File: config.mk
export PLATFORM = ihp-sg13g2
export DESIGN_NAME = dram_port_ctrl_flat
export DESIGN_NICKNAME = d
export VERILOG_FILES = /design/src/rtl/dram_port_ctrl_pkg.sv /design/src/rtl/dram_port_ctrl_if.sv /design/src/rtl/dram_port_ctrl_lane_align.sv /design/src/rtl/dram_port_ctrl.sv /design/src/flat_wrapper.sv
export SDC_FILE = /design/constraint.sdc
export NUM_CORES = 1
export LEC_CHECK = 0
export ABC_AREA = 1
export BUFFER_PORTS_ARGS = -buffer_cell sg13g2_buf_2
export CORE_AREA = 30 30 244 247
export CTS_BUF_LIST = sg13g2_buf_2 sg13g2_buf_4 sg13g2_buf_8
export CTS_CLUSTER_DIAMETER = 50
export DETAILED_ROUTE_END_ITERATION = 10
export DIE_AREA = 0 0 274 277
export PLACE_DENSITY = 0.64
export SETUP_SLACK_MARGIN = 0.4
export SLEW_MARGIN = 20
export SYNTH_ARGS = -nofsm -noshare
export SYNTH_HDL_FRONTEND = slang
export SYNTH_SLANG_ARGS = --single-unit
File: constraint.sdc
create_clock -name clk -period 6.6 [get_ports clk]
set_input_delay 1.32 -clock clk [delete_from_list [all_inputs] [get_ports clk]]
set_output_delay 1.32 -clock clk [all_outputs]
set_load 0.05 [all_outputs]
File: src/rtl/dram_port_ctrl_pkg.sv
// Shared encodings for dram_port_ctrl: access-size codes carried on w_dram_ctrl,
// FSM state encoding and small size-decode helpers.
package dram_port_ctrl_pkg;

   localparam logic [1:0] SZ_BYTE       = 2'd0;
   localparam logic [1:0] SZ_HALF       = 2'd1;
   localparam logic [1:0] SZ_WORD       = 2'd2;
   localparam int         CTRL_ZEXT_BIT = 2;

   typedef enum logic [1:0] {
      DPC_IDLE  = 2'd0,
      DPC_BEAT0 = 2'd1,
      DPC_BEAT1 = 2'd2,
      DPC_DONE  = 2'd3
   } dpc_state_t;

   // Size code 3 is treated as a word access.
   function automatic logic [3:0] size_mask(input logic [1:0] size);
      case (size)
         SZ_BYTE: size_mask = 4'b0001;
         SZ_HALF: size_mask = 4'b0011;
         default: size_mask = 4'b1111;
      endcase
   endfunction

   function automatic logic [2:0] size_nbytes(input logic [1:0] size);
      case (size)
         SZ_BYTE: size_nbytes = 3'd1;
         SZ_HALF: size_nbytes = 3'd2;
         default: size_nbytes = 3'd4;
      endcase
   endfunction

endpackage

File: src/rtl/dram_port_ctrl_if.sv
// Core-strobe and memory-beat signals of dram_port_ctrl; slave is the controller's view,
// master is the view of whatever drives the strobes and answers the beats.
interface dram_port_ctrl_if;

   logic [31:0] w_dram_addr;
   logic [31:0] w_dram_wdata;
   logic        w_dram_le;
   logic        w_dram_we;
   logic [2:0]  w_dram_ctrl;
   logic [31:0] w_dram_odata;
   logic        w_dram_busy;
   logic        o_mem_req;
   logic        o_mem_we;
   logic [31:0] o_mem_addr;
   logic [31:0] o_mem_wdata;
   logic [3:0]  o_mem_wstrb;
   logic        i_mem_ack;
   logic [31:0] i_mem_rdata;
   logic        o_err;

   modport slave (
      input  w_dram_addr, w_dram_wdata, w_dram_le, w_dram_we, w_dram_ctrl,
      input  i_mem_ack, i_mem_rdata,
      output w_dram_odata, w_dram_busy,
      output o_mem_req, o_mem_we, o_mem_addr, o_mem_wdata, o_mem_wstrb, o_err
   );

   modport master (
      output w_dram_addr, w_dram_wdata, w_dram_le, w_dram_we, w_dram_ctrl,
      output i_mem_ack, i_mem_rdata,
      input  w_dram_odata, w_dram_busy,
      input  o_mem_req, o_mem_we, o_mem_addr, o_mem_wdata, o_mem_wstrb, o_err
   );

endinterface

File: src/rtl/dram_port_ctrl_lane_align.sv
// dram_lane_align: combinational lane steering for one access -- split detection, per-beat
// byte strobes and write data, and extraction/extension of load data from two read beats.
module dram_lane_align
   import dram_port_ctrl_pkg::*;
(
   input  logic [1:0]  i_off,
   input  logic [1:0]  i_size,
   input  logic        i_zext,
   input  logic [31:0] i_wdata,
   input  logic [31:0] i_rdata0,
   input  logic [31:0] i_rdata1,
   output logic        o_split,
   output logic [3:0]  o_wstrb0,
   output logic [3:0]  o_wstrb1,
   output logic [31:0] o_wdata0,
   output logic [31:0] o_wdata1,
   output logic [31:0] o_ldata
);

   logic [5:0]  w_bit_off;
   logic [2:0]  w_end;
   logic [7:0]  w_mask_sh;
   logic [63:0] w_wdata_sh;
   logic [31:0] w_rdata_sh;

   assign w_bit_off = {i_off, 3'b000};
   assign w_end     = {1'b0, i_off} + size_nbytes(i_size);
   assign o_split   = (w_end > 3'd4);

   // Shifting into a double-width field yields beat 0 in the low half and beat 1 in the high half.
   assign w_mask_sh  = {4'b0000, size_mask(i_size)} << i_off;
   assign w_wdata_sh = {32'd0, i_wdata} << w_bit_off;
   assign w_rdata_sh = 32'({i_rdata1, i_rdata0} >> w_bit_off);

   assign o_wstrb0 = w_mask_sh[3:0];
   assign o_wstrb1 = w_mask_sh[7:4];
   assign o_wdata0 = w_wdata_sh[31:0];
   assign o_wdata1 = w_wdata_sh[63:32];

   // Truncate the realigned read data to the access size and extend it.
   always_comb begin
      o_ldata = w_rdata_sh;
      case (i_size)
         SZ_BYTE: o_ldata = {{24{~i_zext & w_rdata_sh[7]}}, w_rdata_sh[7:0]};
         SZ_HALF: o_ldata = {{16{~i_zext & w_rdata_sh[15]}}, w_rdata_sh[15:0]};
         default: o_ldata = w_rdata_sh;
      endcase
   end

endmodule

File: src/rtl/dram_port_ctrl.sv
// dram_port_ctrl: turns a one-cycle DRAM load/store strobe into word-aligned req/ack beats,
// splitting boundary-crossing accesses in two. Optional per-beat timeout: define DRAM_TIMEOUT_EN.
module dram_port_ctrl
   import dram_port_ctrl_pkg::*;
#(
   parameter int unsigned TIMEOUT_CYCLES = 1024,
   parameter logic [31:0] ERR_RDATA      = 32'hFFFF_FFFF
) (
   input  logic            clk,
   input  logic            rst,
   dram_port_ctrl_if.slave bus
);

   dpc_state_t  r_state, w_state_nxt;
   logic [1:0]  r_off, w_off_nxt;
   logic [1:0]  r_size, w_size_nxt;
   logic        r_zext, w_zext_nxt;
   logic        r_store, w_store_nxt;
   logic [31:0] r_wdata, w_wdata_nxt;
   logic [31:0] r_rdata0, w_rdata0_nxt;
   logic        r_req, w_req_nxt;
   logic        r_mem_we, w_mem_we_nxt;
   logic [31:0] r_mem_addr, w_mem_addr_nxt;
   logic [31:0] r_mem_wdata, w_mem_wdata_nxt;
   logic [3:0]  r_mem_wstrb, w_mem_wstrb_nxt;
   logic        r_busy, w_busy_nxt;
   logic [31:0] r_odata, w_odata_nxt;

   logic        w_live, w_in_beat, w_last_ack, w_tmo, w_end_txn, w_split;
   logic [1:0]  w_al_off, w_al_size;
   logic [31:0] w_al_wdata, w_al_rd0, w_al_rd1, w_ldata, w_wdata0, w_wdata1;
   logic [3:0]  w_wstrb0, w_wstrb1;

   // In IDLE the aligner sees the incoming strobe so beat 0 can be registered immediately.
   assign w_live     = (r_state == DPC_IDLE);
   assign w_in_beat  = (r_state == DPC_BEAT0) || (r_state == DPC_BEAT1);
   assign w_al_off   = w_live ? bus.w_dram_addr[1:0] : r_off;
   assign w_al_size  = w_live ? bus.w_dram_ctrl[1:0] : r_size;
   assign w_al_wdata = w_live ? bus.w_dram_wdata : r_wdata;
   assign w_al_rd0   = (r_state == DPC_BEAT1) ? r_rdata0 : bus.i_mem_rdata;
   assign w_al_rd1   = (r_state == DPC_BEAT1) ? bus.i_mem_rdata : 32'd0;

   dram_lane_align u_align (
      .i_off    (w_al_off),
      .i_size   (w_al_size),
      .i_zext   (r_zext),
      .i_wdata  (w_al_wdata),
      .i_rdata0 (w_al_rd0),
      .i_rdata1 (w_al_rd1),
      .o_split  (w_split),
      .o_wstrb0 (w_wstrb0),
      .o_wstrb1 (w_wstrb1),
      .o_wdata0 (w_wdata0),
      .o_wdata1 (w_wdata1),
      .o_ldata  (w_ldata)
   );

   assign w_last_ack = w_in_beat && bus.i_mem_ack && !((r_state == DPC_BEAT0) && w_split);
   assign w_end_txn  = w_last_ack || w_tmo;

`ifdef DRAM_TIMEOUT_EN
   localparam int               CNT_W    = $clog2(TIMEOUT_CYCLES) + 1;
   localparam logic [CNT_W-1:0] CNT_LAST = CNT_W'(TIMEOUT_CYCLES - 1);

   logic [CNT_W-1:0] r_cnt, w_cnt_nxt;
   logic             r_err, w_new_beat;

   assign w_new_beat = (w_live && (bus.w_dram_le || bus.w_dram_we))
                    || ((r_state == DPC_BEAT0) && bus.i_mem_ack && w_split);
   assign w_cnt_nxt  = w_new_beat ? {CNT_W{1'b0}} : (r_cnt + CNT_W'(1));
   assign w_tmo      = w_in_beat && !bus.i_mem_ack && (r_cnt == CNT_LAST);

   // Per-beat wait counter and the sticky timeout flag.
   always_ff @(posedge clk or posedge rst) begin
      if (rst) begin
         r_cnt <= {CNT_W{1'b0}};
         r_err <= 1'b0;
      end else begin
         r_cnt <= w_cnt_nxt;
         r_err <= r_err | w_tmo;
      end
   end

   assign bus.o_err = r_err;
`else
   logic [31:0] w_unused_cfg;
   assign w_unused_cfg = 32'(TIMEOUT_CYCLES);
   assign w_tmo        = 1'b0;
   assign bus.o_err    = 1'b0;
`endif

   // Next state and next register values; everything holds unless a branch updates it.
   always_comb begin
      w_state_nxt     = r_state;
      w_off_nxt       = r_off;
      w_size_nxt      = r_size;
      w_zext_nxt      = r_zext;
      w_store_nxt     = r_store;
      w_wdata_nxt     = r_wdata;
      w_rdata0_nxt    = r_rdata0;
      w_req_nxt       = r_req;
      w_mem_we_nxt    = r_mem_we;
      w_mem_addr_nxt  = r_mem_addr;
      w_mem_wdata_nxt = r_mem_wdata;
      w_mem_wstrb_nxt = r_mem_wstrb;
      w_busy_nxt      = r_busy;
      w_odata_nxt     = r_odata;
      if (w_end_txn) begin
         w_req_nxt       = 1'b0;
         w_mem_we_nxt    = 1'b0;
         w_mem_wstrb_nxt = 4'b0000;
         w_mem_wdata_nxt = 32'd0;
         w_busy_nxt      = 1'b0;
         w_state_nxt     = DPC_DONE;
         if (r_store) begin
            w_odata_nxt = r_odata;
         end else if (w_tmo) begin
            w_odata_nxt = ERR_RDATA;
         end else begin
            w_odata_nxt = w_ldata;
         end
      end else begin
         case (r_state)
            DPC_IDLE: begin
               // A store strobe wins over a simultaneous load strobe.
               if (bus.w_dram_le || bus.w_dram_we) begin
                  w_off_nxt       = bus.w_dram_addr[1:0];
                  w_size_nxt      = bus.w_dram_ctrl[1:0];
                  w_zext_nxt      = bus.w_dram_ctrl[CTRL_ZEXT_BIT];
                  w_store_nxt     = bus.w_dram_we;
                  w_wdata_nxt     = bus.w_dram_wdata;
                  w_req_nxt       = 1'b1;
                  w_mem_we_nxt    = bus.w_dram_we;
                  w_mem_addr_nxt  = {bus.w_dram_addr[31:2], 2'b00};
                  w_mem_wstrb_nxt = bus.w_dram_we ? w_wstrb0 : 4'b0000;
                  w_mem_wdata_nxt = bus.w_dram_we ? w_wdata0 : 32'd0;
                  w_busy_nxt      = 1'b1;
                  w_state_nxt     = DPC_BEAT0;
               end else begin
                  w_state_nxt = DPC_IDLE;
               end
            end
            DPC_BEAT0: begin
               if (bus.i_mem_ack) begin
                  w_rdata0_nxt    = bus.i_mem_rdata;
                  w_mem_addr_nxt  = r_mem_addr + 32'd4;
                  w_mem_wstrb_nxt = r_store ? w_wstrb1 : 4'b0000;
                  w_mem_wdata_nxt = r_store ? w_wdata1 : 32'd0;
                  w_state_nxt     = DPC_BEAT1;
               end else begin
                  w_state_nxt = DPC_BEAT0;
               end
            end
            DPC_BEAT1: w_state_nxt = DPC_BEAT1;
            DPC_DONE:  w_state_nxt = DPC_IDLE;
            default:   w_state_nxt = DPC_IDLE;
         endcase
      end
   end

   // State, latched request and registered outputs.
   always_ff @(posedge clk or posedge rst) begin
      if (rst) begin
         r_state     <= DPC_IDLE;
         r_off       <= 2'd0;
         r_size      <= 2'd0;
         r_zext      <= 1'b0;
         r_store     <= 1'b0;
         r_wdata     <= 32'd0;
         r_rdata0    <= 32'd0;
         r_req       <= 1'b0;
         r_mem_we    <= 1'b0;
         r_mem_addr  <= 32'd0;
         r_mem_wdata <= 32'd0;
         r_mem_wstrb <= 4'b0000;
         r_busy      <= 1'b0;
         r_odata     <= 32'd0;
      end else begin
         r_state     <= w_state_nxt;
         r_off       <= w_off_nxt;
         r_size      <= w_size_nxt;
         r_zext      <= w_zext_nxt;
         r_store     <= w_store_nxt;
         r_wdata     <= w_wdata_nxt;
         r_rdata0    <= w_rdata0_nxt;
         r_req       <= w_req_nxt;
         r_mem_we    <= w_mem_we_nxt;
         r_mem_addr  <= w_mem_addr_nxt;
         r_mem_wdata <= w_mem_wdata_nxt;
         r_mem_wstrb <= w_mem_wstrb_nxt;
         r_busy      <= w_busy_nxt;
         r_odata     <= w_odata_nxt;
      end
   end

   assign bus.o_mem_req    = r_req;
   assign bus.o_mem_we     = r_mem_we;
   assign bus.o_mem_addr   = r_mem_addr;
   assign bus.o_mem_wdata  = r_mem_wdata;
   assign bus.o_mem_wstrb  = r_mem_wstrb;
   assign bus.w_dram_busy  = r_busy;
   assign bus.w_dram_odata = r_odata;

endmodule
File: src/flat_wrapper.sv
// flat-port wrapper written by rule: the top's interface ports become plain ports
module dram_port_ctrl_flat import dram_port_ctrl_pkg::*;
#(
   parameter int unsigned TIMEOUT_CYCLES = 1024,
   parameter logic [31:0] ERR_RDATA      = 32'hFFFF_FFFF
)
  (clk, rst, bus_w_dram_addr, bus_w_dram_wdata, bus_w_dram_le, bus_w_dram_we, bus_w_dram_ctrl, bus_i_mem_ack, bus_i_mem_rdata, bus_w_dram_odata, bus_w_dram_busy, bus_o_mem_req, bus_o_mem_we, bus_o_mem_addr, bus_o_mem_wdata, bus_o_mem_wstrb, bus_o_err);
  dram_port_ctrl_if bus_i ();
  input  logic clk;
  input  logic rst;
  input wire logic [$bits(bus_i.w_dram_addr)-1:0] bus_w_dram_addr;
  input wire logic [$bits(bus_i.w_dram_wdata)-1:0] bus_w_dram_wdata;
  input wire logic [$bits(bus_i.w_dram_le)-1:0] bus_w_dram_le;
  input wire logic [$bits(bus_i.w_dram_we)-1:0] bus_w_dram_we;
  input wire logic [$bits(bus_i.w_dram_ctrl)-1:0] bus_w_dram_ctrl;
  input wire logic [$bits(bus_i.i_mem_ack)-1:0] bus_i_mem_ack;
  input wire logic [$bits(bus_i.i_mem_rdata)-1:0] bus_i_mem_rdata;
  output wire logic [$bits(bus_i.w_dram_odata)-1:0] bus_w_dram_odata;
  output wire logic [$bits(bus_i.w_dram_busy)-1:0] bus_w_dram_busy;
  output wire logic [$bits(bus_i.o_mem_req)-1:0] bus_o_mem_req;
  output wire logic [$bits(bus_i.o_mem_we)-1:0] bus_o_mem_we;
  output wire logic [$bits(bus_i.o_mem_addr)-1:0] bus_o_mem_addr;
  output wire logic [$bits(bus_i.o_mem_wdata)-1:0] bus_o_mem_wdata;
  output wire logic [$bits(bus_i.o_mem_wstrb)-1:0] bus_o_mem_wstrb;
  output wire logic [$bits(bus_i.o_err)-1:0] bus_o_err;
  assign bus_i.w_dram_addr = bus_w_dram_addr;
  assign bus_i.w_dram_wdata = bus_w_dram_wdata;
  assign bus_i.w_dram_le = bus_w_dram_le;
  assign bus_i.w_dram_we = bus_w_dram_we;
  assign bus_i.w_dram_ctrl = bus_w_dram_ctrl;
  assign bus_i.i_mem_ack = bus_i_mem_ack;
  assign bus_i.i_mem_rdata = bus_i_mem_rdata;
  assign bus_w_dram_odata = bus_i.w_dram_odata;
  assign bus_w_dram_busy = bus_i.w_dram_busy;
  assign bus_o_mem_req = bus_i.o_mem_req;
  assign bus_o_mem_we = bus_i.o_mem_we;
  assign bus_o_mem_addr = bus_i.o_mem_addr;
  assign bus_o_mem_wdata = bus_i.o_mem_wdata;
  assign bus_o_mem_wstrb = bus_i.o_mem_wstrb;
  assign bus_o_err = bus_i.o_err;
  dram_port_ctrl #(.TIMEOUT_CYCLES(TIMEOUT_CYCLES), .ERR_RDATA(ERR_RDATA)) u_core (.clk(clk), .rst(rst), .bus(bus_i));
endmodule
======== Word-level counts from Yosys, hierarchy flattened ========
Cells that the tools add are included.
Widths: inputs -> output; s select.
word-level totals
  word-level logic and storage cells ...... 83
  input bits .............................. 104
  output and inout port bits .............. 104
  register bits after elaboration ......... 174
cells by class
  bitwise logic cells ..................... 5
  shifts and indexed selects .............. 3
  add/subtract/negate cells ............... 2
  equal/unequal tests ..................... 8
  mux-type cells .......................... 33
  reduce and logical (&&, ||, !) cells .... 18
  order comparisons ....................... 1
operators with widths
  operator               count
  $mux 32                10
  $pmux 32 s2            3
  $shl 32x5->64          1
  $shr 64x5->32          1
  $add 32x3->32 const B  1
  $mux 4                 5
  $pmux 4 s2             2
  $reduce_and 3->1       3
  $mux 2                 4
  $pmux 2 s4             1
  $shl 4x2->8            1
  $mux 1                 7
  $pmux 3 s2             1
  $reduce_bool 2->1      3
  $eq 2x1->1 const B     2
  $eq 2x2->1 const B     2
  $logic_not 2->1        2
  $ne 2x2->1 const B     2
  $reduce_and 2->1       2
  $reduce_and 4->1       1
  $add 2x3->3            1
  $gt 3x3->1 const B     1
  $logic_and 1x1->1      3
  $ne 3x2->1 const B     1
  other kinds (6)        10

======== Depth between registers and ports, before layout ========
Gate-level depths: netlist of run 1.
  depth after elaboration ................. 11
  mapped depth ............................ 19

======== By module ========
A second synthesis of run 1 with hierarchy kept.
unflattened totals
  cells, all modules ...................... 1414
  area total of the unflattened synthesis .. 19025.6 um^2
modules (own cells, without submodules)
  module           sequential area each (um^2)  cells each  times used  area each (um^2)
  dram_port_ctrl   8426.1                       992         1           15339.0
  dram_lane_align  0.0                          422         1           3686.6

======== Worst setup path after synthesis of run 1 ========
No wires, ideal clock.
  path type ............................... input-to-reg
  start ................................... input port bus_w_dram_ctrl[1]
  end ..................................... register u_core.r_odata[27], in the netlist u_core.bus.w_dram_odata[27]
  setup time .............................. 126 ps
  required time ........................... 6474 ps
  arrival ................................. 2657 ps
  path buffers ............................ 2
  path slack .............................. 3817 ps
  stages .................................. 16
  cell sequence ........................... a21oi_1 inv_1 nor2_1 inv_1 nand2_1 nand2_1 nand2_1 nand2_1 nand2_1 inv_1 nor2_1 buf_2 inv_1 buf_1 nor4_1 a21oi_1
between the ends
  longest elaborated chain between the ends .. 9
  elaborated cells between the ends (all ways) .. 11
RTL lines
  item                                                  RTL line                                                   text
  start, declared                                       flat_wrapper.sv:15                                         input wire logic [$bits(bus_i.w_dram_ctrl)-1:0] bus_w_dram_ctrl;
  $mux 2 *                                              dram_port_ctrl.sv:38                                       assign w_al_size = w_live ? bus.w_dram_ctrl[1:0] : r_size;
  $eq 2x1->1 / $logic_not 2->1 (equally long branches)  dram_port_ctrl_pkg.sv:27, dram_port_ctrl_lane_align.sv:43
  $pmux 3 s2                                            dram_port_ctrl_pkg.sv:27                                   case (size)
  $add 2x3->3                                           dram_port_ctrl_lane_align.sv:27                            assign w_end = {1'b0, i_off} + size_nbytes(i_size);
  $gt 3x3->1                                            dram_port_ctrl_lane_align.sv:28                            assign o_split = (w_end > 3'd4);
  $logic_and 1x1->1                                     dram_port_ctrl.sv:58                                       assign w_last_ack = w_in_beat && bus.i_mem_ack && !((r_state == DPC_BEAT0) && w_split);
  $logic_not 1->1                                       dram_port_ctrl.sv:58
  $logic_and 1x1->1                                     dram_port_ctrl.sv:58
  $reduce_and 2->1 (no line)                            n/a
  end signal, assigned                                  dram_port_ctrl.sv:192                                      r_odata <= w_odata_nxt;
  end, declared                                         dram_port_ctrl.sv:27                                       logic [31:0] r_odata, w_odata_nxt;
Mark *: on every way between the ends. The rest lies on a longest branch, timed or not.
A chain may end at the register's enable or synchronous reset.

======== Worst setup path after layout of run 1 ========
  start ................................... input port bus_w_dram_ctrl[1]
  end ..................................... register u_core.r_odata[19], in the netlist u_core.bus.w_dram_odata[19]
Same word-level chain as after synthesis.

==> impl_metrics.toml, run 1 <==
[route]
ant_nets = 0
wirelength_um = 47600
vias = 9958
drt-initial-drc-count = 466
first_pass_iters = 4
via_per_inst = 6.08
drc = 0
wire_per_inst_um = 29.1

[worst_hold_path]
holdCritPathClass = "flip-flop to flip-flop"
hold_depth = 2

[floorplanning]
start_util_pct = 39.2
core-area_um2 = 46000
n_tap_cell = 0
dieArea_um2 = 75900
dieWidth_um = 274
rows = 57
die_h_um = 277
io_pins = 208

[setup_path]
worstPathCellList = "buf_2 > a21oi_1 > nor2_1 > inv_1 > nand2_1 > nand2_1 > nand2_1 > nand2_1 > inv_1 > nor2_1 > inv_1 > buf_1 > buf_1 > buf_1 > buf_1 > a21oi_1 > a21o_1"
crit_cells = 17
cpLargestDelayFamily = "buffers and inverters"
critPathMaxStageDelay_ns = 0.30
worstSetupStartpointType = "primary input"
crit_fanout = 8
worstPathArrival_ns = 3.56
cp_num_buf_inv = 8
critical_path.endpoint_type = "flip-flop"
critPathSlowestCell = "nor2_1"
critical_path_class = "primary input to flip-flop"
required_ns = 6.79
rr_worst_depth = 22

[layout]
drive_gt1_share_pct = 16.4
diodes = 0
final_cell_area_um2 = 21500
fillers = 2864
area_growth_pct = 19.0
layout.nets = 1731

[timing]
final_hold_viol_count = 0
fanout_violations = 1
maxSlewHeadroom_pct = 83.5
rsz0062_at_grt = "false"
fin_crit_sh_pct = 51.0
setup_viol = 0
fmax_mhz = 297
fin_skew_ns = 0.00808
min_period_ns = 3.37
slew_viol_final = 0
tightest_slew_ns = 0.413
tns_ns = 0

[logic_synthesis]
syn_area_um2 = 18100
synth-main-ff-cell = "dfrbpq_1"
yosysTopAreaCellShare_pct = 46.7
ys_seq_elements = 172
ys_types = 30
syn_inst = 1319
synth_top_area_cell = "dfrbpq_1"
ys_top_cells_by_count = "240 x nand2_1, 209 x o21ai_1, 179 x inv_1, 172 x dfrbpq_1, 120 x a21oi_1"
yosys.cell_count.top_type = "nand2_1"
synth_area_per_cell_um2 = 13.7
synthTopCellsByArea = "dfrbpq_1 47%, o21ai_1 10%, nand2_1 9.6%, a21oi_1 6.0%, inv_1 5.4%"
yosysSeqAreaShare_pct = 46.7
yosysWarnings = 1

[clock_tree]
cts_tree = "done"
post-cts-setup-buffers = 0
cts.sinks = 172
clock_latency_ns = 0.31
cts-resized-gates = 0
hold_buffers = 0
htreeDepth = 5
clock_path_buffers = 3
cts-root-buf = "buf_8"
cts_buffers = 49
clk_pin_slew_worst_paths_ns = 0.03

[grt]
antenna_found_initial = 0
grt_pass1_wl_um = 71100
overflow = 0
first_global_vias = 9932
grt_max_degree = 17
grt_usage_pct = 8.12

[power_and_ir_drop]
p_leak_nw = 1630
vdd_drop_max_uv = 8160
p_comb_share_pct = 44.6
power.share.switching_pct = 39.6
seqPwrFrac_pct = 39.7
cellPowerDensity_nw_per_um2 = 258
clock_power_share_pct = 15.7
p_int_mw = 3.35
p_sw_mw = 2.20

[placed_design]
dp_hpwl_um = 39500
dpl-instance-area_um2 = 20300
port_buffers = 204
place.gp.congestion = 0.566

[outcome]
status = "finished with violations"
violations = "fanout limit"

[job]
max_cap_viol_count = 0
## area by class of cell
type                       instances  area, um2  share of cell area [%]
clock buffer                      49       1160                    5.38
clock inverter                    12       65.3                   0.304
inverter                         181        989                    4.60
multi-input combinational        880       7990                    37.2
sequential                       172       8430                    39.2
tie                                3       21.8                   0.101
timing repair buffer             340       2840                    13.2
## final timing paths
kind                                                   startpoint                                 endpoint  slack [ns]
min in group asynchronous                                     rst    u_core.bus.o_mem_addr[10]$_DFFE_PP0P_        1.35
max in group asynchronous                                     rst   u_core.bus.o_mem_wdata[26]$_DFFE_PP0P_        3.81
min reg2reg                u_core.bus.o_mem_wdata[16]$_DFFE_PP0P_   u_core.bus.o_mem_wdata[16]$_DFFE_PP0P_        0.29
max                                            bus_w_dram_ctrl[1]  u_core.bus.w_dram_odata[19]$_DFFE_PP0P_        3.23
min                        u_core.bus.o_mem_wdata[16]$_DFFE_PP0P_   u_core.bus.o_mem_wdata[16]$_DFFE_PP0P_        0.29
max reg2reg                           u_core.r_state[1]$_DFF_PP0_  u_core.bus.w_dram_odata[19]$_DFFE_PP0P_        3.59
## layout by cell type (no fill, tap or decap), types with 41 or more instances in the layout
cell and instances:
buf_2 204, a21oi_1 120, nand2_1 240, nand3_1 41
buf_1 136, inv_1 191, buf_8 49, o21ai_1 209
nor2_1 98, dfrbpq_1 172
## stage by stage
| stage | std cells | total power, mW | utilization, % | hold slack [ns] | setup WS [ns] |
|---|---|---|---|---|---|
| 3_5_place_dp | 1576 | 4.67 | 44.0 | 0.283 | 2.97 |
| 2_1_floorplan | 1321 | 3.92 | - | 0.268 | 2.15 |
| 3_3_place_gp | 1576 | 4.64 | 44.0 | 0.279 | 3.10 |
| 5_1_grt | 1637 | 5.90 | 46.7 | 0.302 | 3.02 |
| 4_1_cts | 1637 | 5.55 | 46.7 | 0.292 | 3.29 |
| 6_report | 1637 | 5.55 | 46.7 | 0.288 | 3.23 |
## state kept, by name, indices dropped and copies added, names as in the netlist
name / count
u_core.r_state: 2
u_core.bus.o_mem_wstrb: 4
u_core.bus.o_mem_wdata: 32
u_core.r_size: 2
u_core.r_off: 2
u_core.bus.o_mem_we: 1
u_core.r_store: 1
u_core.r_rdata0: 32
u_core.bus.o_mem_addr: 30
u_core.r_wdata: 32
u_core.bus.o_mem_req: 1
u_core.bus.w_dram_odata: 32
u_core.r_zext: 1
## layer usage
layer	vias up	GRT usage (%)	routed length, um
Metal4	2	0.0793	1610
Metal3	266	13.2	21600
Metal1	5075	-	-
Metal2	4615	20.0	24400
Metal5	-	0	8
## cell families after synthesis
logic type / count (synthesis) / synth area share, %
other: 1 / 0.0402
xor gates and xnor gates: 4 / 0.321
and+or+nand+nor: 444 / 19.4
buffers and inverters: 266 / 9.04
AOI/OAI and AO/OA: 399 / 21.3
muxes: 33 / 3.32
DFF: 172 / 46.7
## power by group through the flow
stage | clock [mW] | sequential (mW) | combinational, mW
global route | 0.931 | 2.23 | 2.74
global placement | 0 | 2.21 | 2.43
finish | 0.872 | 2.20 | 2.47
CTS | 0.881 | 2.20 | 2.47
floorplan | 0 | 2.53 | 1.39
detailed placement | 0 | 2.21 | 2.46
## tightest hold or removal path, cell delays in order, from the launching register on
cell	delay, ns
dfrbpq_1	0.17
nand2_1	0.04
o21ai_1	0.04
Power figures use the tool's default switching activity.
==> run 2: changes to the inputs <==
--- a/config.mk
+++ b/config.mk
@@ -12,7 +12,7 @@
 export CTS_CLUSTER_DIAMETER = 50
 export DETAILED_ROUTE_END_ITERATION = 10
 export DIE_AREA = 0 0 274 277
-export PLACE_DENSITY = 0.64
+export PLACE_DENSITY = 0.66
 export SETUP_SLACK_MARGIN = 0.4
 export SLEW_MARGIN = 20
 export SYNTH_ARGS = -nofsm -noshare
==> constraint.sdc (replaced) <==
create_clock -name clk -period 2.8 [get_ports clk]
set_input_delay 0.56 -clock clk [delete_from_list [all_inputs] [get_ports clk]]
set_output_delay 0.56 -clock clk [all_outputs]
set_load 0.05 [all_outputs]
==> impl_metrics.toml, run 2 (synthesis results as in run 1) <==
[outcome]
status = "finished with violations"
violations = "fanout limit"

[setup_path]
critPathSlowestCell = "dfrbpq_1"
critical_path.endpoint_type = "flip-flop"
worstPathArrival_ns = 2.39
worstPathCellList = "nand2_2 > nor3_2 > nand4_1 > buf_4 > nor3_2 > nand4_1 > buf_2 > nor3_2 > nand4_1 > nor3_2 > nand3_1 > buf_4 > nor2_2 > a21oi_1 > nor2b_2 > nor2_2 > o21ai_1"
crit_fanout = 5
cpLargestDelayFamily = "simple AND/OR/NAND/NOR gates"
path_common_cell = "nor3_2"
critPathMaxStageDelay_ns = 0.22
required_ns = 2.98
cp_num_buf_inv = 3
worstSetupStartpointType = "flip-flop"
critical_path_class = "flip-flop to flip-flop"

[route]
drt-initial-drc-count = 590
drc = 0
vias = 9968
wirelength_um = 48600
first_pass_iters = 5
ant_nets = 0
via_per_inst = 6.02
wire_per_inst_um = 29.3

[grt]
grt_usage_pct = 8.22
first_global_vias = 9831
grt_pass1_wl_um = 71400
gr-usage-metal2_pct = 20.5
gr-usage-metal3_pct = 13.2
antenna_found_initial = 0
grt_max_degree = 17
overflow = 0
grt.busiest_layer = "Metal2"
gr-usage-metal4_pct = 0

[timing]
tns_ns = 0
rsz0062_at_grt = "false"
fin_skew_ns = 0.00836
tightest_slew_ns = 0.433
min_period_ns = 2.20
fin_crit_sh_pct = 78.7
fmax_mhz = 454
setup_viol = 0
final_hold_viol_count = 0
fanout_violations = 1
maxSlewHeadroom_pct = 82.7
slew_viol_final = 0

[layout]
layout.nets = 1750
mostFrequentLayoutCells = "240 x nand2_1, 214 x buf_2, 209 x o21ai_1"
final_common_cell = "nand2_1"
drive_gt1_share_pct = 17.1
diodes = 0
area_growth_pct = 20.1

[floorplanning]
rows = 57
dieArea_um2 = 75900
dieWidth_um = 274
die_h_um = 277
n_tap_cell = 0
start_util_pct = 39.2
core-area_um2 = 46000
io_pins = 208

[job]
max_cap_viol_count = 0

[power_and_ir_drop]
vdd_drop_max_uv = 6780
finalPower_mw = 13.2
p_leak_nw = 1630
cellPowerDensity_nw_per_um2 = 607

[clock_tree]
cts-root-buf = "buf_8"
cts_buffers = 49
clock_path_buffers = 3
htreeDepth = 5
cts.sinks = 172
cts_tree = "done"
clock_latency_ns = 0.31
clk_pin_slew_worst_paths_ns = 0.03

[placed_design]
port_buffers = 204
place.gp.congestion = 0.558
dp_hpwl_um = 40100

[worst_hold_path]
holdCritPathClass = "flip-flop to flip-flop"
[run 2: timing repair]
action	CTS	global route
hold buffers	0	0
resized for setup	0	6
pin swaps	1	3
setup buffers	1	7
endpoints found under the setup margin	5	44
[run 2: final timing paths]
check                                                          start                                      end  slack [ns]  cells past startpoint
worst max-delay path            u_core.bus.o_mem_addr[2]$_DFFE_PP0P_    u_core.bus.o_mem_addr[28]$_DFFE_PP0P_        0.60                     17
worst min-delay path                 u_core.r_rdata0[15]$_DFFE_PP0P_          u_core.r_rdata0[15]$_DFFE_PP0P_        0.29                      2
worst max register to register  u_core.bus.o_mem_addr[2]$_DFFE_PP0P_    u_core.bus.o_mem_addr[28]$_DFFE_PP0P_        0.60                     17
worst min register to register       u_core.r_rdata0[15]$_DFFE_PP0P_          u_core.r_rdata0[15]$_DFFE_PP0P_        0.29                      2
max in group asynchronous                                        rst            u_core.r_wdata[0]$_DFFE_PP0P_        1.59                      5
min in group asynchronous                                        rst  u_core.bus.w_dram_odata[20]$_DFFE_PP0P_        0.50                      2
[run 2: where the power goes]
group          internal, mW  total [mW]  switching, mW
registers              4.79        5.18          0.386
logic                  1.85        5.92           4.07
clock network          1.29        2.06          0.769
total                  7.93        13.2           5.23
[run 2: layout make-up]
class	instances	area (um2)
Tie cell	3	21.8
Clock buffer	49	1160
Timing Repair Buffer	359	3010
Fill cell	2824	24300
Multi-Input combinational cell	880	8010
Inverter	181	991
Clock inverter	12	65.3
Sequential cell	172	8430
[run 2: per-stage QoR]
| stage | setup slack, ns | cell area [um2] | hold WS (ns) | instances | utilization, % |
|---|---|---|---|---|---|
| after floorplan | 0.544 | 18100 | 0.268 | 1321 | - |
| after global placement | 0.379 | 20400 | 0.278 | 1587 | 44.2 |
| after detailed placement | 0.315 | 20400 | 0.280 | 1587 | 44.2 |
| after CTS | 0.401 | 21600 | 0.289 | 1649 | 46.9 |
| after global routing | 0.395 | 21700 | 0.304 | 1656 | 47.1 |
| final | 0.596 | 21700 | 0.290 | 1656 | 47.1 |
[run 2: routing by layer]
layer / wire, um / up-vias / part of all wire [%]
Metal5: 0 / - / 0
Metal4: 1740 / 0 / 3.6
Metal3: 21700 / 279 / 45
Metal2: 25100 / 4586 / 52
Metal1: - / 5103 / -
[run 2: worst reg2reg max path, stage delays in order (launching register included)]
cell,delay (ns)
dfrbpq_1,0.22
nand2_2,0.10
nor3_2,0.12
nand4_1,0.14
buf_4,0.12
nor3_2,0.08
nand4_1,0.10
buf_2,0.11
nor3_2,0.10
nand4_1,0.20
nor3_2,0.16
nand3_1,0.13
buf_4,0.11
nor2_2,0.12
a21oi_1,0.10
nor2b_2,0.06
nor2_2,0.04
o21ai_1,0.08
==> run 3: changes to the inputs <==
--- a/config.mk
+++ b/config.mk
@@ -12,7 +12,7 @@
 export CTS_CLUSTER_DIAMETER = 50
 export DETAILED_ROUTE_END_ITERATION = 10
 export DIE_AREA = 0 0 274 277
-export PLACE_DENSITY = 0.66
+export PLACE_DENSITY = 0.64
 export SETUP_SLACK_MARGIN = 0.4
 export SLEW_MARGIN = 20
 export SYNTH_ARGS = -nofsm -noshare
==> constraint.sdc (replaced) <==
create_clock -name clk -period 2.15 [get_ports clk]
set_input_delay 0.43 -clock clk [delete_from_list [all_inputs] [get_ports clk]]
set_output_delay 0.43 -clock clk [all_outputs]
set_load 0.05 [all_outputs]
==> impl_metrics.toml, run 3 (synthesis results as in run 1) <==
[placed_design]
dpl-instance-area_um2 = 20600
dp_hpwl_um = 40700
place.gp.congestion = 0.565
port_buffers = 204

[grt]
antenna_found_initial = 0
first_global_vias = 10272
grt_usage_pct = 8.44
grt_pass1_wl_um = 73700
grt_max_degree = 17
overflow = 0

[layout]
diodes = 0
final_common_cell = "buf_2"
final_util_pct = 49.4
drive_gt1_share_pct = 23.2
area_growth_pct = 25.8
layout.nets = 1815
mostFrequentLayoutCells = "243 x buf_2, 226 x nand2_1, 209 x o21ai_1"
final_cell_area_um2 = 22700

[floorplanning]
dieArea_um2 = 75900
die_h_um = 277
n_tap_cell = 0
io_pins = 208
rows = 57
dieWidth_um = 274
start_util_pct = 39.2
core-area_um2 = 46000

[route]
wl_metal4_um = 2090
metal3WireLength_um = 22200
vias = 10295
routedLengthmetal2_um = 26200
wirelength_um = 50500
drt-initial-drc-count = 580
wire_per_inst_um = 29.3
via_per_inst = 5.98
first_pass_iters = 5
ant_nets = 0
drc = 0

[clock_tree]
htreeDepth = 5
clock_latency_ns = 0.30
cts_tree = "done"
clk_pin_slew_worst_paths_ns = 0.03
cts_buffers = 49
clock_path_buffers = 3
cts-root-buf = "buf_8"
cts.sinks = 172

[timing]
rsz0062_at_grt = "true"
tightest_slew_ns = 0.381
final_hold_viol_count = 0
min_period_ns = 2.19
fmax_mhz = 457
fin_ws_ns = -0.0386
maxSlewHeadroom_pct = 84.8
slew_viol_final = 0
fanout_violations = 1
fin_crit_sh_pct = 102
fin_skew_ns = 0.00663
setup_viol = 3

[power_and_ir_drop]
p_leak_nw = 1570
vdd_drop_max_uv = 13800
cellPowerDensity_nw_per_um2 = 789

[setup_path]
required_ns = 2.33
worstSetupStartpointType = "flip-flop"
critical_path_class = "flip-flop to flip-flop"
crit_fanout = 4
worstPathArrival_ns = 2.36
critical_path.endpoint_type = "flip-flop"

[job]
max_cap_viol_count = 0

[outcome]
violations = "fanout limit, setup timing"
status = "finished with violations"

[worst_hold_path]
holdCritPathClass = "flip-flop to flip-flop"
## run 3: cell count changes in the layout (fill, tap and decap cells not counted), sizes merged
cell / change
buf: +66
## run 3: final cells by class
type / count / area (um2)
clock buffer: 50 / 1160
clock inverter: 12 / 65.3
fill: 2823 / 23300
inverter: 181 / 1030
multi-input combinational: 880 / 8210
sequential: 172 / 8440
tie: 3 / 21.8
timing repair buffer: 424 / 3790
## run 3: where the power goes
group          internal (mW)  switching (mW)  total (mW)
Sequential              6.25           0.508        6.76
Combinational           2.90            5.57        8.47
Clock                   1.69            1.01        2.70
## run 3: metrics by stage
step           setup TNS [ns]  worst slack [ns]  instances  hold WS, ns  power [mW]
2_1_floorplan               0            0.0203       1321        0.268        12.0
4_1_cts                     0             0.132       1702        0.281        17.5
6_report              -0.0894           -0.0386       1722        0.289        17.9
5_1_grt                 -1.38            -0.191       1722        0.272        19.0
3_3_place_gp                0            0.0633       1608        0.279        14.4
3_5_place_dp          -0.0201           -0.0161       1608        0.283        14.5
## run 3: metal layers
metal	part of all wire, %	up-vias	global-route usage [%]
Metal3	44	331	13.5
Metal2	52	4723	21.0
Metal5	0.0079	-	0
Metal4	4.1	2	0.164
Metal1	-	5239	-
## run 3: worst max-delay path: stages, from the launching register on
cell and delay [ns]:
dfrbpq_2 0.19, nand2_2 0.08, nor3_2 0.11, buf_1 0.10, buf_1 0.07, buf_1 0.06
buf_1 0.06, buf_2 0.07, buf_2 0.07, buf_1 0.06, buf_1 0.07, buf_1 0.07
buf_1 0.07, buf_1 0.07, buf_1 0.07, buf_1 0.07, buf_1 0.07, buf_1 0.07
buf_1 0.06, buf_1 0.06, buf_1 0.07, buf_2 0.08, inv_2 0.03, nor2_2 0.08
nand2_2 0.06, nand2b_1 0.05, a21oi_1 0.06, a21oi_1 0.07
## run 3: final timing paths
path / start / to / slack [ns] / depth (start not counted)
hold reg to reg: u_core.r_wdata[12]$_DFFE_PP0P_ / u_core.r_wdata[12]$_DFFE_PP0P_ / 0.29 / 2
setup reg to reg: u_core.bus.o_mem_addr[3]$_DFFE_PP0P_ / u_core.bus.o_mem_addr[8]$_DFFE_PP0P_ / -0.04 / 27
setup / recovery: u_core.bus.o_mem_addr[3]$_DFFE_PP0P_ / u_core.bus.o_mem_addr[8]$_DFFE_PP0P_ / -0.04 / 27
hold / removal: u_core.r_wdata[12]$_DFFE_PP0P_ / u_core.r_wdata[12]$_DFFE_PP0P_ / 0.29 / 2
min in group asynchronous: rst / u_core.bus.w_dram_odata[3]$_DFFE_PP0P_ / 0.53 / 3
max in group asynchronous: rst / u_core.bus.o_mem_addr[29]$_DFFE_PP0P_ / 1.09 / 5
## run 3: repair_timing
item	CTS	global route
setup buffers	32	20
pin swaps	5	28
hold buffers	0	0
gates resized for setup	50	87
endpoints found under the setup margin	99	100
